$ cat src/rtl/mem_port_arbiter.sv
// mem_port_arbiter: shares one byte-wide single-ported memory between the instruction-fetch
// port and the data load/store port of the MIPS core. Both ports are arbitrated round-robin.
// A fetch is carried out as four byte reads at if_addr+0..3, with the address wrapping.
//
// Ports:
//   clk, rst_n                     clock and asynchronous active-low reset
//   if_req/if_addr                 fetch request and byte address
//   if_rdata/if_ack                assembled 32-bit instruction and a one-cycle done pulse
//   d_req/d_we/d_addr/d_wdata      data request (d_we=1 is a store)
//   d_rdata/d_ack                  load data and a one-cycle done pulse
//   m_addr/m_wdata/m_we/m_re       memory command (registered; addr/wdata hold when idle)
//   m_rdata                        memory read data, valid MEM_LAT cycles after m_re
module mem_port_arbiter #(
  parameter int unsigned AW         = 8,
  parameter int unsigned MEM_LAT    = 1,
  parameter int unsigned BIG_ENDIAN = 0
) (
  input  logic          clk,
  input  logic          rst_n,
  input  logic          if_req,
  input  logic [AW-1:0] if_addr,
  output logic [31:0]   if_rdata,
  output logic          if_ack,
  input  logic          d_req,
  input  logic          d_we,
  input  logic [AW-1:0] d_addr,
  input  logic [7:0]    d_wdata,
  output logic [7:0]    d_rdata,
  output logic          d_ack,
  output logic [AW-1:0] m_addr,
  output logic [7:0]    m_wdata,
  output logic          m_we,
  output logic          m_re,
  input  logic [7:0]    m_rdata
);

  typedef enum logic [2:0] {StIdle, StIfRd, StDRd, StDWr, StWait, StDone} state_e;

  // cnt counts cycles since the grant: 0 is the first strobe cycle.
  localparam logic [2:0] Lat    = 3'(MEM_LAT);
  localparam logic [2:0] IfLast = 3'(MEM_LAT + 3);

  state_e        state_q, state_d;
  logic [2:0]    cnt_q, cnt_d;
  logic          is_fetch_q, is_fetch_d;
  logic          last_d_q, last_d_d;    // 1: data port won the most recent grant
  logic [23:0]   buf_q, buf_d;          // fetch bytes 0..2, byte 0 ends up in [7:0]
  logic [31:0]   if_rdata_q, if_rdata_d;
  logic          if_ack_q, if_ack_d;
  logic [7:0]    d_rdata_q, d_rdata_d;
  logic          d_ack_q, d_ack_d;
  logic [AW-1:0] m_addr_q, m_addr_d;
  logic [7:0]    m_wdata_q, m_wdata_d;
  logic          m_we_q, m_we_d;
  logic          m_re_q, m_re_d;

  logic          grant_if, grant_d;
  logic [2:0]    byte_idx;

  always_comb begin
    state_d    = state_q;
    cnt_d      = cnt_q + 3'd1;
    is_fetch_d = is_fetch_q;
    last_d_d   = last_d_q;
    buf_d      = buf_q;
    if_rdata_d = if_rdata_q;
    if_ack_d   = 1'b0;
    d_rdata_d  = d_rdata_q;
    d_ack_d    = 1'b0;
    m_addr_d   = m_addr_q;
    m_wdata_d  = m_wdata_q;
    m_we_d     = m_we_q;
    m_re_d     = m_re_q;
    grant_if   = 1'b0;
    grant_d    = 1'b0;
    byte_idx   = cnt_q - Lat;

    unique case (state_q)
      StIdle: begin
        cnt_d    = '0;
        // On a conflict the port that did not win last time goes first.
        grant_d  = d_req && (!if_req || !last_d_q);
        grant_if = if_req && !grant_d;
        if (grant_if) begin
          state_d    = StIfRd;
          is_fetch_d = 1'b1;
          last_d_d   = 1'b0;
          m_re_d     = 1'b1;
          m_addr_d   = if_addr;
        end else if (grant_d) begin
          is_fetch_d = 1'b0;
          last_d_d   = 1'b1;
          m_addr_d   = d_addr;
          if (d_we) begin
            state_d   = StDWr;
            m_we_d    = 1'b1;
            m_wdata_d = d_wdata;
          end else begin
            state_d = StDRd;
            m_re_d  = 1'b1;
          end
        end
      end
      StIfRd: begin
        if (cnt_q == 3'd3) begin
          state_d = StWait;
          m_re_d  = 1'b0;
        end else begin
          m_addr_d = m_addr_q + 1'b1;  // wraps modulo 2^AW
        end
      end
      StDRd: begin
        state_d = StWait;
        m_re_d  = 1'b0;
      end
      StDWr: begin
        state_d = StDone;
        m_we_d  = 1'b0;
        d_ack_d = 1'b1;
      end
      StWait: begin
        if (is_fetch_q && cnt_q == IfLast) begin
          state_d  = StDone;
          if_ack_d = 1'b1;
        end else if (!is_fetch_q && cnt_q == Lat) begin
          state_d   = StDone;
          d_ack_d   = 1'b1;
          d_rdata_d = m_rdata;
        end
      end
      StDone: state_d = StIdle;
      default: state_d = StIdle;
    endcase

    // Fetch byte k arrives MEM_LAT cycles after its strobe; the last one completes the word so
    // if_rdata only changes when a fetch finishes.
    if (is_fetch_q && (state_q == StIfRd || state_q == StWait) && cnt_q >= Lat) begin
      if (byte_idx == 3'd3) begin
        if_rdata_d = (BIG_ENDIAN != 0) ?
                     {buf_q[7:0], buf_q[15:8], buf_q[23:16], m_rdata} :
                     {m_rdata, buf_q};
      end else begin
        buf_d = {m_rdata, buf_q[23:8]};
      end
    end
  end

  always_ff @(posedge clk or negedge rst_n) begin
    if (!rst_n) begin
      state_q    <= StIdle;
      cnt_q      <= '0;
      is_fetch_q <= 1'b0;
      last_d_q   <= 1'b0;
      buf_q      <= '0;
      if_rdata_q <= '0;
      if_ack_q   <= 1'b0;
      d_rdata_q  <= '0;
      d_ack_q    <= 1'b0;
      m_addr_q   <= '0;
      m_wdata_q  <= '0;
      m_we_q     <= 1'b0;
      m_re_q     <= 1'b0;
    end else begin
      state_q    <= state_d;
      cnt_q      <= cnt_d;
      is_fetch_q <= is_fetch_d;
      last_d_q   <= last_d_d;
      buf_q      <= buf_d;
      if_rdata_q <= if_rdata_d;
      if_ack_q   <= if_ack_d;
      d_rdata_q  <= d_rdata_d;
      d_ack_q    <= d_ack_d;
      m_addr_q   <= m_addr_d;
      m_wdata_q  <= m_wdata_d;
      m_we_q     <= m_we_d;
      m_re_q     <= m_re_d;
    end
  end

  assign if_rdata = if_rdata_q;
  assign if_ack   = if_ack_q;
  assign d_rdata  = d_rdata_q;
  assign d_ack    = d_ack_q;
  assign m_addr   = m_addr_q;
  assign m_wdata  = m_wdata_q;
  assign m_we     = m_we_q;
  assign m_re     = m_re_q;

endmodule

$ cat config.mk
export PLATFORM = asap7
export DESIGN_NAME = mem_port_arbiter
export DESIGN_NICKNAME = d
export VERILOG_FILES = /design/src/rtl/mem_port_arbiter.sv
export SDC_FILE = /design/constraint.sdc
export NUM_CORES = 1
export LEC_CHECK = 0
export BUFFER_PORTS_ARGS = -buffer_cell BUFx4_ASAP7_75t_R
export CORE_MARGIN = 1
export CORE_UTILIZATION = 45
export CORNER = TC
export CTS_CLUSTER_DIAMETER = 10
export DETAILED_ROUTE_END_ITERATION = 10
export PLACE_DENSITY = 0.68
export SYNTH_ARGS = -nofsm -noshare
export SYNTH_HDL_FRONTEND = slang
export SYNTH_SLANG_ARGS = --single-unit
$ cat constraint.sdc
# times in ps, capacitances in fF
create_clock -name clk -period 635 [get_ports clk]
set_clock_uncertainty 5 [all_clocks]
set_input_delay 63.5 -clock clk [delete_from_list [all_inputs] [get_ports clk]]
set_output_delay 63.5 -clock clk [all_outputs]
set_load 5 [all_outputs]
$ cat asap7_excerpts/config.mk
# Some lines of asap7/config.mk
# The design's config.mk overrides what is set with ?=.
export DONT_USE_CELLS          = *x1p*_ASAP7* *xp*_ASAP7*
export DONT_USE_CELLS          += SDF* ICG*
export IO_PLACER_H             ?= M4
export IO_PLACER_V             ?= M5
export PLACE_DENSITY ?= 0.60
export MIN_ROUTING_LAYER       ?= M2
export MIN_CLK_ROUTING_LAYER   ?= M4
export MAX_ROUTING_LAYER       ?= M7
$ cat asap7_excerpts/tech.lef
# Some lines of asap7/lef/asap7_tech_1x_201209.lef
LAYER M2
  TYPE ROUTING ;
  DIRECTION HORIZONTAL ;
  WIDTH 0.018 ;
  PITCH 0.045 0.036 ;
END M2
LAYER M3
  TYPE ROUTING ;
  DIRECTION VERTICAL ;
  PITCH 0.036 ;
  WIDTH 0.018 ;
END M3
LAYER M4
  TYPE ROUTING ;
  DIRECTION HORIZONTAL ;
  PITCH 0.048 ;
  WIDTH 0.024 ;
END M4
LAYER M5
  TYPE ROUTING ;
  DIRECTION VERTICAL ;
  PITCH 0.048 ;
  WIDTH 0.024 ;
END M5
LAYER M6
  TYPE ROUTING ;
  DIRECTION HORIZONTAL ;
  PITCH 0.064 ;
  WIDTH 0.032 ;
END M6
LAYER M7
  TYPE ROUTING ;
  DIRECTION VERTICAL ;
  PITCH 0.064 ;
  WIDTH 0.032 ;
  TYPE ROUTING ;
  DIRECTION VERTICAL ;
END M7
# Some lines of asap7/lef/asap7sc7p5t_28_R_1x_220121a.lef
SITE asap7sc7p5t
  CLASS CORE ;
  SIZE 0.054 BY 0.270 ;
END asap7sc7p5t
$ cat asap7_excerpts/setRC.tcl
# Some lines of asap7/setRC.tcl
# kohm/um and fF/um, for estimates until the routed wires are extracted.
set_layer_rc -layer M2 -resistance 4.62311E-02 -capacitance 1.84542E-01
set_layer_rc -layer M3 -resistance 3.63251E-02 -capacitance 1.53955E-01
set_layer_rc -layer M4 -resistance 2.03083E-02 -capacitance 1.89434E-01
set_layer_rc -layer M5 -resistance 1.93005E-02 -capacitance 1.71593E-01
set_layer_rc -layer M6 -resistance 1.18619E-02 -capacitance 1.76146E-01
set_layer_rc -layer M7 -resistance 1.25311E-02 -capacitance 1.47030E-01
set_wire_rc -signal -resistance 3.23151E-02 -capacitance 1.73323E-01
set_wire_rc -clock -resistance 5.13971E-02 -capacitance 1.44549E-01
$ cat asap7_excerpts/cells.lib
/* Excerpt of the cell library that the flow read, with its values unchanged. It holds, for a
   selection of cell families, the type with the most total area after synthesis of the first run.
   Some cells of the worst setup path after layout of the first run are included. Some of that
   path's arcs have their delay table, with only the index points near the path's slews and loads.
   Of an arc's conditions, only those that set its delay on the path are kept. All files have the
   units and conditions of the first. Other cells, attributes and tables are omitted. */
/* asap7/lib/NLDM/asap7sc7p5t_AO_RVT_TT_nldm_211120.lib.gz */
library (asap7sc7p5t_AO_RVT_TT_nldm_211120) {
  delay_model : table_lookup;
  capacitive_load_unit (1,ff);
  leakage_power_unit : "1pW";
  time_unit : "1ps";
  voltage_unit : "1V";
  nom_temperature : 25;
  nom_voltage : 0.7;
  operating_conditions (PVT_0P7V_25C) {
    process : 1;
    temperature : 25;
    voltage : 0.7;
  }
  lu_table_template (delay_template_7x7_x1) {
    variable_1 : input_net_transition;
    variable_2 : total_output_net_capacitance;
  }
  cell (AO21x1_ASAP7_75t_R) {
    area : 0.08748;
    leakage_power () {
      value : 121.333;
    }
    pin (Y) {
      direction : output;
      function : "(A1 * A2) + (B)";
      timing () {
        related_pin : "B";
        timing_sense : positive_unate;
        timing_type : combinational;
        when : "(!A1 * A2)";
        cell_rise (delay_template_7x7_x1) {
          index_1 ("10, 20");
          index_2 ("0.72, 1.44");
          values ( \
            "15.5146, 18.6053", \
            "18.483, 21.5831" \
          );
        }
      }
    }
    pin (A1) {
      direction : input;
      capacitance : 0.556025;
    }
    pin (A2) {
      direction : input;
      capacitance : 0.57002;
    }
    pin (B) {
      direction : input;
      capacitance : 0.570737;
    }
  }
}
/* asap7/lib/NLDM/asap7sc7p5t_INVBUF_RVT_TT_nldm_220122.lib.gz */
library (asap7sc7p5t_INVBUF_RVT_TT_nldm_211120) {
  lu_table_template (delay_template_7x7_x1) {
    variable_1 : input_net_transition;
    variable_2 : total_output_net_capacitance;
  }
  cell (INVx1_ASAP7_75t_R) {
    area : 0.04374;
    leakage_power () {
      value : 51.1588;
    }
    pin (Y) {
      direction : output;
      function : "!A";
      timing () {
        related_pin : "A";
        timing_sense : negative_unate;
        timing_type : combinational;
        cell_rise (delay_template_7x7_x1) {
          index_1 ("40, 80");
          index_2 ("0.72, 1.44, 2.88");
          values ( \
            "15.6899, 20.6986, 28.2361", \
            "21.0838, 28.1233, 38.7407" \
          );
        }
      }
    }
    pin (A) {
      direction : input;
      capacitance : 0.619928;
    }
  }
}
/* asap7/lib/NLDM/asap7sc7p5t_OA_RVT_TT_nldm_211120.lib.gz */
library (asap7sc7p5t_OA_RVT_TT_nldm_211120) {
  lu_table_template (delay_template_7x7_x1) {
    variable_1 : input_net_transition;
    variable_2 : total_output_net_capacitance;
  }
  cell (OA21x2_ASAP7_75t_R) {
    area : 0.10206;
    leakage_power () {
      value : 177.822;
    }
    pin (Y) {
      direction : output;
      function : "(A1 * B) + (A2 * B)";
      timing () {
        related_pin : "A2";
        timing_sense : positive_unate;
        timing_type : combinational;
        cell_rise (delay_template_7x7_x1) {
          index_1 ("40, 80, 160");
          index_2 ("46.08, 92.16");
          values ( \
            "120.895, 212.078", \
            "128.479, 219.645", \
            "138.457, 229.699" \
          );
        }
      }
    }
    pin (A1) {
      direction : input;
      capacitance : 0.554684;
    }
    pin (A2) {
      direction : input;
      capacitance : 0.584891;
    }
    pin (B) {
      direction : input;
      capacitance : 0.572654;
    }
  }
}
/* asap7/lib/NLDM/asap7sc7p5t_SEQ_RVT_TT_nldm_220123.lib */
library (asap7sc7p5t_SEQ_RVT_TT_nldm_220123) {
  lu_table_template (delay_template_7x7) {
    variable_1 : input_net_transition;
    variable_2 : total_output_net_capacitance;
  }
  cell (DFFASRHQNx1_ASAP7_75t_R) {
    area : 0.37908;
    leakage_power () {
      value : 288.555;
    }
    pin (QN) {
      direction : output;
      function : "IQN";
      timing () {
        related_pin : "CLK";
        timing_sense : non_unate;
        timing_type : rising_edge;
        cell_fall (delay_template_7x7) {
          index_1 ("10, 20, 40");
          index_2 ("1.44, 2.88, 5.76");
          values ( \
            "59.8579, 68.9454, 82.3745", \
            "63.2169, 72.3062, 85.7377", \
            "68.8819, 77.9739, 91.4094" \
          );
        }
      }
    }
    pin (CLK) {
      direction : input;
      capacitance : 0.462899;
    }
    pin (D) {
      direction : input;
      capacitance : 0.561679;
    }
    pin (RESETN) {
      direction : input;
      capacitance : 0.73979;
    }
    pin (SETN) {
      direction : input;
      capacitance : 1.07945;
    }
    ff (IQN,IQNN) {
      clear : "!SETN";
      clocked_on : "CLK";
      next_state : "!D";
      preset : "!RESETN";
    }
  }
}
/* asap7/lib/NLDM/asap7sc7p5t_SIMPLE_RVT_TT_nldm_211120.lib.gz */
library (asap7sc7p5t_SIMPLE_RVT_TT_nldm_211120) {
  lu_table_template (delay_template_7x7_x1) {
    variable_1 : input_net_transition;
    variable_2 : total_output_net_capacitance;
  }
  cell (AND2x2_ASAP7_75t_R) {
    area : 0.08748;
    leakage_power () {
      value : 149.786;
    }
    pin (Y) {
      direction : output;
      function : "(A * B)";
      timing () {
        related_pin : "B";
        timing_sense : positive_unate;
        timing_type : combinational;
        cell_rise (delay_template_7x7_x1) {
          index_1 ("160, 320");
          index_2 ("1.44, 2.88");
          values ( \
            "44.7857, 48.6958", \
            "55.5272, 59.9823" \
          );
        }
      }
    }
    pin (A) {
      direction : input;
      capacitance : 0.483326;
    }
    pin (B) {
      direction : input;
      capacitance : 0.526322;
    }
  }
  cell (AND3x1_ASAP7_75t_R) {
    area : 0.08748;
    pin (Y) {
      direction : output;
      function : "(A * B * C)";
      timing () {
        related_pin : "B";
        timing_sense : positive_unate;
        timing_type : combinational;
        cell_rise (delay_template_7x7_x1) {
          index_1 ("5, 10, 20");
          index_2 ("5.76, 11.52, 23.04");
          values ( \
            "44.982, 67.8443, 113.285", \
            "46.1185, 68.9829, 114.424", \
            "48.3377, 71.2109, 116.645" \
          );
        }
      }
    }
    pin (A) {
      direction : input;
      capacitance : 0.589755;
    }
    pin (B) {
      direction : input;
      capacitance : 0.553015;
    }
    pin (C) {
      direction : input;
      capacitance : 0.55229;
    }
  }
}
The excerpt's cells in the synthesized netlist of the first run
{ "synth_cell_usage": {"columns": ["cell_type", "count", "total_area_um2"], "rows": [
  ["DFFASRHQNx1", 92, 34.875],
  ["AO21x1", 45, 3.937],
  ["OA21x2", 32, 3.266],
  ["INVx1", 70, 3.062],
  ["AND2x2", 30, 2.624],
  ["AND3x1", 23, 2.012],
  ["types not in the excerpt (29)", 131, 13.734],
  ["all cells", 423, 63.510]
]} }

Worst setup path after layout of the first run, arc by arc
With extracted wires. A load is pins plus wire; the timer also models wire resistance, so a delay can differ from the table's value at that load.
{ "layout_path_start": {"path_kind": "register -> register", "launch_clk_at_ps": 65.2} }
{ "layout_arcs": {"columns": ["cell_type", "arc", "edges", "wire_delay_in_ps", "input_slew_ps", "load_cap_fF", "cell_delay_ps"], "rows": [
  ["DFFASRHQNx1", "CLK to QN", "rise to fall", 0.0, 26.5, 4.53, 81.7],
  ["INVx1", "A to Y", "fall to rise", 0.2, 51.1, 0.62, 16.4],
  ["AND3x1", "B to Y", "rise to rise", 0.0, 18.1, 12.25, 72.7],
  ["OA21x2", "A2 to Y", "rise to rise", 0.9, 117.4, 47.68, 122.8],
  ["AND2x2", "B to Y", "rise to rise", 27.7, 248.9, 0.75, 48.7],
  ["AO21x1", "B to Y", "rise to rise", 0.1, 15.9, 0.78, 17.5]
]} }
{ "layout_capture": {"arrival_ps": 454.1, "required_time_ps": 677.3, "slack_ps": 223.3} }

==> results of run 1 <==
## state kept, by name, indices dropped and copies added (netlist names)
name        cells
if_rdata       32
buf_q          24
d_rdata         8
m_addr          8
m_wdata         8
cnt_q           3
state_q         3
d_ack           1
if_ack          1
is_fetch_q      1
last_d_q        1
m_re            1
m_we            1
## critical path, cell delays in order, from the launching register on
cell,delay (ps)
DFFASRHQNx1,82
INVx1,16
AND3x1,73
OA21x2,123
AND2x2,49
AO21x1,17
## path summary, 6_finish.rpt
check / endpoint / slack, ps / cells after the start
max: if_rdata[30]$_DFFE_PN0P_ / 223 / 5
min: buf_q[17]$_DFFE_PN0P_ / 19 / 2
max reg2reg: if_rdata[30]$_DFFE_PN0P_ / 223 / 5
min reg2reg: m_addr[7]$_DFFE_PN0P_ / 51 / 1
max in group asynchronous: d_rdata[5]$_DFFE_PN0P_ / 539 / 1
min in group asynchronous: if_rdata[2]$_DFFE_PN0P_ / 26 / 1
## metrics by stage
stage	worst slack, ps	cells	util
floorplan	358	514	-
global placement	238	677	0.568
detailed placement	231	677	0.568
CTS	226	693	0.582
global route	206	693	0.582
finish	223	693	0.582
## area by class of cell
type | instances | area share
sequential | 92 | 0.437
multi-input combinational | 239 | 0.295
timing repair buffer | 97 | 0.124
tie | 92 | 0.0504
inverter | 71 | 0.0392
tap | 86 | 0.0314
clock buffer | 14 | 0.0215
clock inverter | 2 | 0.00219
## cells by family after synthesis
group	share of synthesized area
AOI/OAI and AO/OA	0.200
xor gates and xnor gates	0.00253
buffers and inverters	0.0792
DFF	0.549
other	0.000689
and+or+nand+nor	0.169
## power groups by stage
| stage | Combinational, uW | Sequential, uW | Clock [uW] |
|---|---|---|---|
| 3_5_place_dp | 477 | 348 | 0 |
| 5_1_grt | 497 | 348 | 113 |
| 6_report | 475 | 342 | 107 |
| 3_3_place_gp | 473 | 347 | 0 |
| 2_1_floorplan | 371 | 338 | 0 |
| 4_1_cts | 479 | 343 | 108 |
## layer usage
layer  track usage  vias up
M4          0.0312       69
M3           0.142      245
M1               -     1632
M6               0        0
M5          0.0336        0
M2           0.167     2361
M7               0        -
## cells in the final DEF (no fill, tap or decap), types with 4 or more instances in the layout
cell type / n
NAND2x1: 29
OA21x2: 32
OR2x2: 4
DFFASRHQNx1: 92
OR3x1: 7
OAI21x1: 6
AO21x1: 45
BUFx4: 105
NOR2x1: 13
AOI21x1: 23
INVx1: 70
TIEHIx1: 92
AND3x1: 23
AND2x2: 30
==> impl_metrics.yaml, run 1 <==
global_route:
  grt_max_degree: 93
  gr-total-overflow: 0
  grt_pass1_vias: 4044
  grt_pass1_wl_mm: 1.90
  track_usage: 0.0753
route:
  wl_m2_um: 431
  routed-via-count: 4307
  top_layer: "M5"
  drtAntennaViolNets: 0
  first_iter_violations: 134
  routedWlPerCell_um: 1.66
  wl_m4_um: 116
  drtPass1Iterations: 3
  post-route-drc-count: 0
  route.m3.wl_um: 547
  viasPerCell: 6.22
  finalWirelength_mm: 1.15
pwr:
  p_leak_uw: 0.0546
  peakVddDrop_mv: 3.65
  pwr_density_cell_nw_per_um2: 11600
  internal_power_uw: 551
  power.share.sequential: 0.370
  pwr-share-comb: 0.514
  switching_share: 0.403
  clock_power_share: 0.116
  p_total_uw: 924
  p_sw_uw: 372
placement:
  place.gp.congestion: 0.531
  portBuffers: 96
  place_hpwl_um: 863
  place_area_um2: 78.0
setup_path:
  criticalPathCategory: "reg2reg"
  cp_max_fo: 56
  crit_path_start: "state_q[0]$_DFFE_PN0P_"
  crit_path_end_kind: "register"
  startpoint_type: "register"
  required_ps: 677
  r2r_start: "state_q[0]$_DFFE_PN0P_"
  crit_arrival_ps: 454
die:
  initial_core_util: 0.463
  rows: 43
  die-height_um: 13.9
  dieWidth_um: 13.9
  core_um2: 137
  ios: 97
  dieArea_um2: 193
layout:
  drive_above_1_share: 0.313
  final_nets: 639
  design_area_um2: 79.9
  nFillCells: 756
  multi_input_area_um2: 23.6
  areaGrowthSynthToFinish_pct: 25.8
  register_area_um2: 34.9
  antennaDiodeCount: 0
synthesis:
  synth-main-ff-cell: "DFFASRHQNx1"
  ys_ff_latch: 92
  synth_cells: 423
  ys_async_sr_fraction: 1.00
  ys_top_cells_by_area: "DFFASRHQNx1, AO21x1, OA21x2, INVx1, AOI21x1"
  synth_top_area_frac: 0.549
  ys_warn_count: 1
  synth_area_per_cell_um2: 0.150
  yosysMostFrequentCell: "DFFASRHQNx1"
  ys_seq_area_frac: 0.549
  mappedNetlistArea_um2: 63.5
  yosysTopAreaCell: "DFFASRHQNx1"
  ys_types: 35
  yosys-top-cells-count: "DFFASRHQNx1, INVx1, AO21x1, OA21x2, AND2x2"
sta:
  setup_tns_ps: 0
  max_clock_freq_mhz: 2430
  max_slew_margin: 0.222
  setup_viol: 0
  hold_viol: 0
  max_slew.worst_pin.slew_ps: 249
  hold_slack_ps: 19.3
  timing.final.crit_share: 0.648
  maxSlewViolCount: 0
  period_needed_ps: 412
  rsz0062_at_grt: "no"
run:
  cap_violations: 0
worst_hold_path:
  hp-start: "m_rdata[1]"
  worst_hold_path_type: "in2reg"
clocking:
  cts_buffer_depth: 2
  cts.clk_slew.worst_paths_ps: 27
  tritoncts: "done"
  clock-sinks: 92
  hold_buffers: 0
  cts-resized-gates: 0
  cts_made_buffers: 9
  root_buffer: "BUFx4"
  cts_setup_buffers: 0
  cts_max_level: 3
  insertion_delay_ps: 65
outcome:
  status: "finished clean"
(Power assumes the default switching activity.)
==> run 2: changes to the inputs <==
--- a/config.mk
+++ b/config.mk
@@ -5,6 +5,7 @@
 export SDC_FILE = /design/constraint.sdc
 export NUM_CORES = 1
 export LEC_CHECK = 0
+export ABC_AREA = 1
 export BUFFER_PORTS_ARGS = -buffer_cell BUFx4_ASAP7_75t_R
 export CORE_MARGIN = 1
 export CORE_UTILIZATION = 45
==> constraint.sdc (replaced) <==
# times in ps, capacitances in fF
create_clock -name clk -period 423 [get_ports clk]
set_clock_uncertainty 5 [all_clocks]
set_input_delay 42.3 -clock clk [delete_from_list [all_inputs] [get_ports clk]]
set_output_delay 42.3 -clock clk [all_outputs]
set_load 5 [all_outputs]
==> run 2 against run 1 <==
Die area increased by 4.0%. Synthesized cell count increased by 10%. Clock power increased by 38%. Utilization increased by 0.78 points. Largest power group unchanged. Highest routed layer unchanged.
==> impl_metrics.yaml, run 2 <==
setup_path:
  required_ps: 478
  cp_slowest_stage_delay_ps: 82
  cp.buffers_inverters: 2
  crit_family: "buffers and inverters"
  crit_arrival_ps: 411
  cp_max_fo: 19
  path_cells: "NAND2x2 -> NOR2x2 -> INVx2 -> AO21x2 -> BUFx3 -> NOR2x1 -> AO21x1"
  rr_worst_depth: 7
  crit_path_end_kind: "register"
  slowest_stage: "DFFASRHQNx1"
  criticalPathCategory: "reg2reg"
  startpoint_type: "register"
  cp.depth: 7
die:
  die-height_um: 14.2
  core_um2: 144
  dieArea_um2: 200
  ios: 97
  rows: 44
  dieWidth_um: 14.2
  initial_core_util: 0.462
synthesis:
  yosysTopAreaCell: "DFFASRHQNx1"
  synth_compound_area_frac: 0.192
  synth-main-ff-cell: "DFFASRHQNx1"
  synth_cells: 466
  ys_seq_area_frac: 0.525
  yosys.area_share.simple: 0.187
  ys_ff_latch: 92
  ys_top_cells_by_area: "DFFASRHQNx1, NOR2x1, OAI21x1, NAND2x1, INVx1"
  ys_warn_count: 1
  synth_comb_area_leader: "compound AO/OA/AOI/OAI gates"
  mappedNetlistArea_um2: 66.5
  yosys.area_share.xor_xnor: 0.00241
  yosysMostFrequentCell: "INVx1"
  ys_async_sr_fraction: 1.00
  synth_top_area_frac: 0.525
  ys_types: 23
  yosys-top-cells-count: "INVx1, DFFASRHQNx1, NOR2x1, NAND2x1, OAI21x1"
  synth_area_per_cell_um2: 0.143
  synthAdderAreaFrac: 0
sta:
  max_clock_freq_mhz: 2810
  setup_viol: 0
  period_needed_ps: 356
  timing.final.crit_share: 0.842
  rsz0062_at_grt: "no"
  max_slew_margin: 0.298
  max_slew.worst_pin.slew_ps: 225
  maxSlewViolCount: 0
  hold_viol: 0
  setup_tns_ps: 0
placement:
  place.gp.congestion: 0.521
  place_inst: 728
  place_hpwl_um: 861
  portBuffers: 96
pwr:
  p_leak_uw: 0.0568
  pwr_density_cell_nw_per_um2: 16100
  peakVddDrop_mv: 3.49
clocking:
  cts_buffer_depth: 2
  cts-resized-gates: 0
  insertion_delay_ps: 65
  clock-sinks: 92
  tritoncts: "done"
  cts.clk_slew.worst_paths_ps: 28
  cts_max_level: 3
  root_buffer: "BUFx4"
  hold_buffers: 20
  cts_setup_buffers: 0
  cts_made_buffers: 9
outcome:
  status: "finished clean"
route:
  routedWlPerCell_um: 1.53
  drtPass1Iterations: 3
  first_iter_violations: 86
  finalWirelength_mm: 1.17
  viasPerCell: 5.69
  routed-via-count: 4346
  post-route-drc-count: 0
  drtAntennaViolNets: 0
layout:
  largest_reg_flops: 32
  drive_above_1_share: 0.243
  antennaDiodeCount: 0
  final_cell_count_no_fill: 764
  final_nets: 708
  final_cell_mix: "BUFx4, INVx1, DFFASRHQNx1, TIEHIx1, NOR2x1"
  final_common_cell: "BUFx4"
  areaGrowthSynthToFinish_pct: 27.5
worst_hold_path:
  hold_path_depth: 4
  worst_hold_path_type: "in2reg"
global_route:
  grt_pass1_vias: 4305
  grt_pass1_wl_mm: 1.98
  gr-total-overflow: 0
  track_usage: 0.0772
  grt_max_degree: 93
run:
  cap_violations: 0
[run 2: worst register-to-register path: stages (launching register included)]
cell	delay, ps
DFFASRHQNx1	82
NAND2x2	31
NOR2x2	34
INVx2	41
AO21x2	60
BUFx3	54
NOR2x1	21
AO21x1	23
[run 2: path summary, 6_finish.rpt]
| kind | from | slack, ps | to |
|---|---|---|---|
| hold / removal | d_wdata[2] | 11 | m_wdata[2]$_DFFE_PN0P_ |
| setup / recovery | state_q[1]$_DFFE_PN0P_ | 67 | if_rdata[27]$_DFFE_PN0P_ |
| setup reg to reg | state_q[1]$_DFFE_PN0P_ | 67 | if_rdata[27]$_DFFE_PN0P_ |
| hold reg to reg | m_we$_DFFE_PN0P_ | 52 | m_we$_DFFE_PN0P_ |
| max in group asynchronous | rst_n | 347 | m_wdata[3]$_DFFE_PN0P_ |
| min in group asynchronous | rst_n | 12 | d_rdata[7]$_DFFE_PN0P_ |
[run 2: where the power goes]
| group | internal, uW | total (uW) | switching (uW) |
|---|---|---|---|
| clock | 58.5 | 148 | 90.0 |
| combinational | 286 | 725 | 438 |
| sequential | 408 | 493 | 84.4 |
| total | 753 | 1370 | 613 |
[run 2: metal layers]
metal / GRT usage / up-vias / routed length, um
M1: - / 1729 / -
M2: 0.160 / 2367 / 425
M3: 0.156 / 191 / 585
M4: 0.0278 / 59 / 94
M5: 0.0353 / 0 / 62
M6: 0 / 0 / 0
M7: 0 / - / 0
[run 2: kinds of logic after synthesis]
logic type | Yosys count
buf+inv | 118
xor+xnor | 1
compound gates | 120
flops | 92
other cells | 1
simple gates | 134
[run 2: per-stage QoR]
| step | utilization | instance area [um2] | power, uW | setup slack (ps) | hold WS, ps |
|---|---|---|---|---|---|
| floorplan | - | 70.4 | 1050 | 120 | 16.1 |
| global placement | 0.568 | 81.6 | 1220 | 79.6 | 52.7 |
| detailed placement | 0.568 | 81.6 | 1230 | 68.5 | 53.5 |
| CTS | 0.590 | 84.7 | 1380 | 64.7 | 7.96 |
| global route | 0.590 | 84.7 | 1420 | 49.6 | 4.97 |
| finish | 0.590 | 84.7 | 1370 | 66.7 | 11.0 |
[run 2: final cells by class]
cell class                 count  area, um2
fill                         821       59.0
sequential                    92       34.9
multi-input combinational    255       25.4
timing repair buffer         121       11.8
inverter                     100       4.39
tie                           92       4.02
tap                           88       2.57
clock buffer                  12       1.27
clock inverter                 4      0.394
==> run 3: changes to the inputs <==
--- a/config.mk
+++ b/config.mk
@@ -5,7 +5,7 @@
 export SDC_FILE = /design/constraint.sdc
 export NUM_CORES = 1
 export LEC_CHECK = 0
-export ABC_AREA = 1
+export ABC_AREA = 0
 export BUFFER_PORTS_ARGS = -buffer_cell BUFx4_ASAP7_75t_R
 export CORE_MARGIN = 1
 export CORE_UTILIZATION = 45
==> constraint.sdc (replaced) <==
# times in ps, capacitances in fF
create_clock -name clk -period 370 [get_ports clk]
set_clock_uncertainty 5 [all_clocks]
set_input_delay 37 -clock clk [delete_from_list [all_inputs] [get_ports clk]]
set_output_delay 37 -clock clk [all_outputs]
set_load 5 [all_outputs]
==> run 3 against run 2 <==
The run now ends with hold timing unresolved. Cell count down 7.5%. Design area down 4.6%. Worst setup slack worse by 1.5 ps. Non-clock buffer count down 9. Die area down 3.8%. Largest cell class unchanged. Largest power group unchanged.
==> impl_metrics.yaml, run 3 (same netlist as run 1, synthesis figures left out) <==
sta:
  hold_viol: 8
  rsz0062_at_grt: "no"
  max_clock_freq_mhz: 3280
  period_needed_ps: 305
  timing.final.crit_share: 0.824
  max_slew_margin: 0.223
  maxSlewViolCount: 0
  setup_viol: 0
  hold_slack_ps: -1.47
  max_slew.worst_pin.slew_ps: 249
  fin_ws_ps: 65.2
  setup_tns_ps: 0
pwr:
  p_leak_uw: 0.0559
  p_sw_uw: 646
  pwr-share-comb: 0.523
  internal_power_uw: 931
  pwr_density_cell_nw_per_um2: 19500
  switching_share: 0.410
  clock_power_share: 0.105
  peakVddDrop_mv: 6.36
  p_total_uw: 1580
  power.share.sequential: 0.372
layout:
  multi_input_area_um2: 23.6
  final_cell_mix: "BUFx4, DFFASRHQNx1, TIEHIx1, INVx1, AO21x1"
  register_area_um2: 34.9
  antennaDiodeCount: 0
  areaGrowthSynthToFinish_pct: 27.3
  drive_above_1_share: 0.329
  final_common_cell: "BUFx4"
  largest_reg_flops: 32
  final_nets: 654
  nFillCells: 756
placement:
  place_hpwl_um: 886
  place.gp.congestion: 0.543
  portBuffers: 96
  place_ws_ps: 71.2
global_route:
  grt_pass1_vias: 4183
  grt_pass1_wl_mm: 1.98
  track_usage: 0.0784
  gr-total-overflow: 0
  grt_max_degree: 93
setup_path:
  crit_path_end_kind: "register"
  cp_max_fo: 28
  path_cells: "AND2x2 -> AND2x4 -> OA21x2 -> BUFx6f -> NAND2x1 -> OA21x2"
  r2r_start: "state_q[1]$_DFFE_PN0P_"
  crit_arrival_ps: 349
  reg2reg_to: "if_rdata[15]$_DFFE_PN0P_"
  rr_worst_depth: 6
  cp.depth: 6
  startpoint_type: "register"
  criticalPathCategory: "reg2reg"
  cp.buffers_inverters: 1
  crit_family: "simple AND/OR/NAND/NOR gates"
  slowest_stage: "DFFASRHQNx1"
  cp_slowest_stage_delay_ps: 81
  regToRegSetupSlack_ps: 65
  crit_top_cell: "OA21x2"
  required_ps: 414
clocking:
  cts_made_buffers: 9
  clock-sinks: 92
  cts_max_level: 3
  root_buffer: "BUFx4"
  hold_buffers: 8
  cts_setup_buffers: 0
  cts-resized-gates: 0
  cts.clk_slew.worst_paths_ps: 25
  cts_buffer_depth: 2
  tritoncts: "done"
  insertion_delay_ps: 66
run:
  cap_violations: 0
route:
  finalWirelength_mm: 1.20
  routed-via-count: 4402
  viasPerCell: 6.23
  drtAntennaViolNets: 0
  routedWlPerCell_um: 1.70
  first_iter_violations: 95
  drtPass1Iterations: 3
  post-route-drc-count: 0
die:
  dieWidth_um: 13.9
  core_um2: 137
  rows: 43
  die-height_um: 13.9
  initial_core_util: 0.463
  ios: 97
  dieArea_um2: 193
outcome:
  status: "complete, but fails checks"
  violations: "hold timing"
worst_hold_path:
  worst_hold_path_type: "in2async"
==> run 3: cell count changes in the layout (fill, tap and decap cells not counted), sizes merged, moves of 5 or more <==
cell   previous run  this run
NOR2             66        13
OAI21            44         6
INV             104        74
AND2              4        31
NAND2            53        30
AND3              1        23
OA21             11        32
BUF             133       124
AO21             38        45
OR3               2         7
==> run 3: stage by stage <==
| stage | hold WS (ps) | util | cell area, um2 | std cells |
|---|---|---|---|---|
| finish | -1.47 | 0.589 | 80.9 | 707 |
| global route | 0.354 | 0.589 | 80.9 | 707 |
| CTS | 0.676 | 0.587 | 80.6 | 704 |
| detailed placement | 52.2 | 0.571 | 78.5 | 681 |
| global placement | 51.3 | 0.571 | 78.5 | 681 |
| floorplan | 10.8 | - | 67.5 | 514 |
==> run 3: per-layer routing <==
layer  track usage  vias up  wire length (um)
M1               -     1661                 -
M6               0        0                 0
M3           0.150      239               584
M7               0        -                 0
M2           0.171     2431               448
M5          0.0336        0                55
M4          0.0336       71               114
==> run 3: how the worst max path moves through the flow <==
stage                                      start  slack (ps)                  endpoint
after floorplan            m_addr[0]$_DFFE_PN0P_          93     m_addr[7]$_DFFE_PN0P_
after global placement    state_q[2]$_DFFE_PN0P_          74     m_addr[6]$_DFFE_PN0P_
after detailed placement  state_q[2]$_DFFE_PN0P_          71     m_addr[6]$_DFFE_PN0P_
after CTS                 state_q[1]$_DFFE_PN0P_          66  if_rdata[19]$_DFFE_PN0P_
after global routing      state_q[1]$_DFFE_PN0P_          55  if_rdata[15]$_DFFE_PN0P_
final                     state_q[1]$_DFFE_PN0P_          65  if_rdata[15]$_DFFE_PN0P_
==> run 3: area by class of cell <==
type	count	share of cell area
Tap cell	86	0.0310
Clock inverter	3	0.00325
Inverter	71	0.0388
Timing Repair Buffer	112	0.138
Tie cell	92	0.0498
Multi-Input combinational cell	239	0.291
Sequential cell	92	0.431
Clock buffer	12	0.0166
==> run 3: power groups by stage <==
stage	sequential (uW)	clock, uW	combinational [uW]
2_1_floorplan	580	0	636
3_3_place_gp	596	0	818
3_5_place_dp	598	0	826
4_1_cts	589	168	830
5_1_grt	597	176	861
6_report	587	165	825
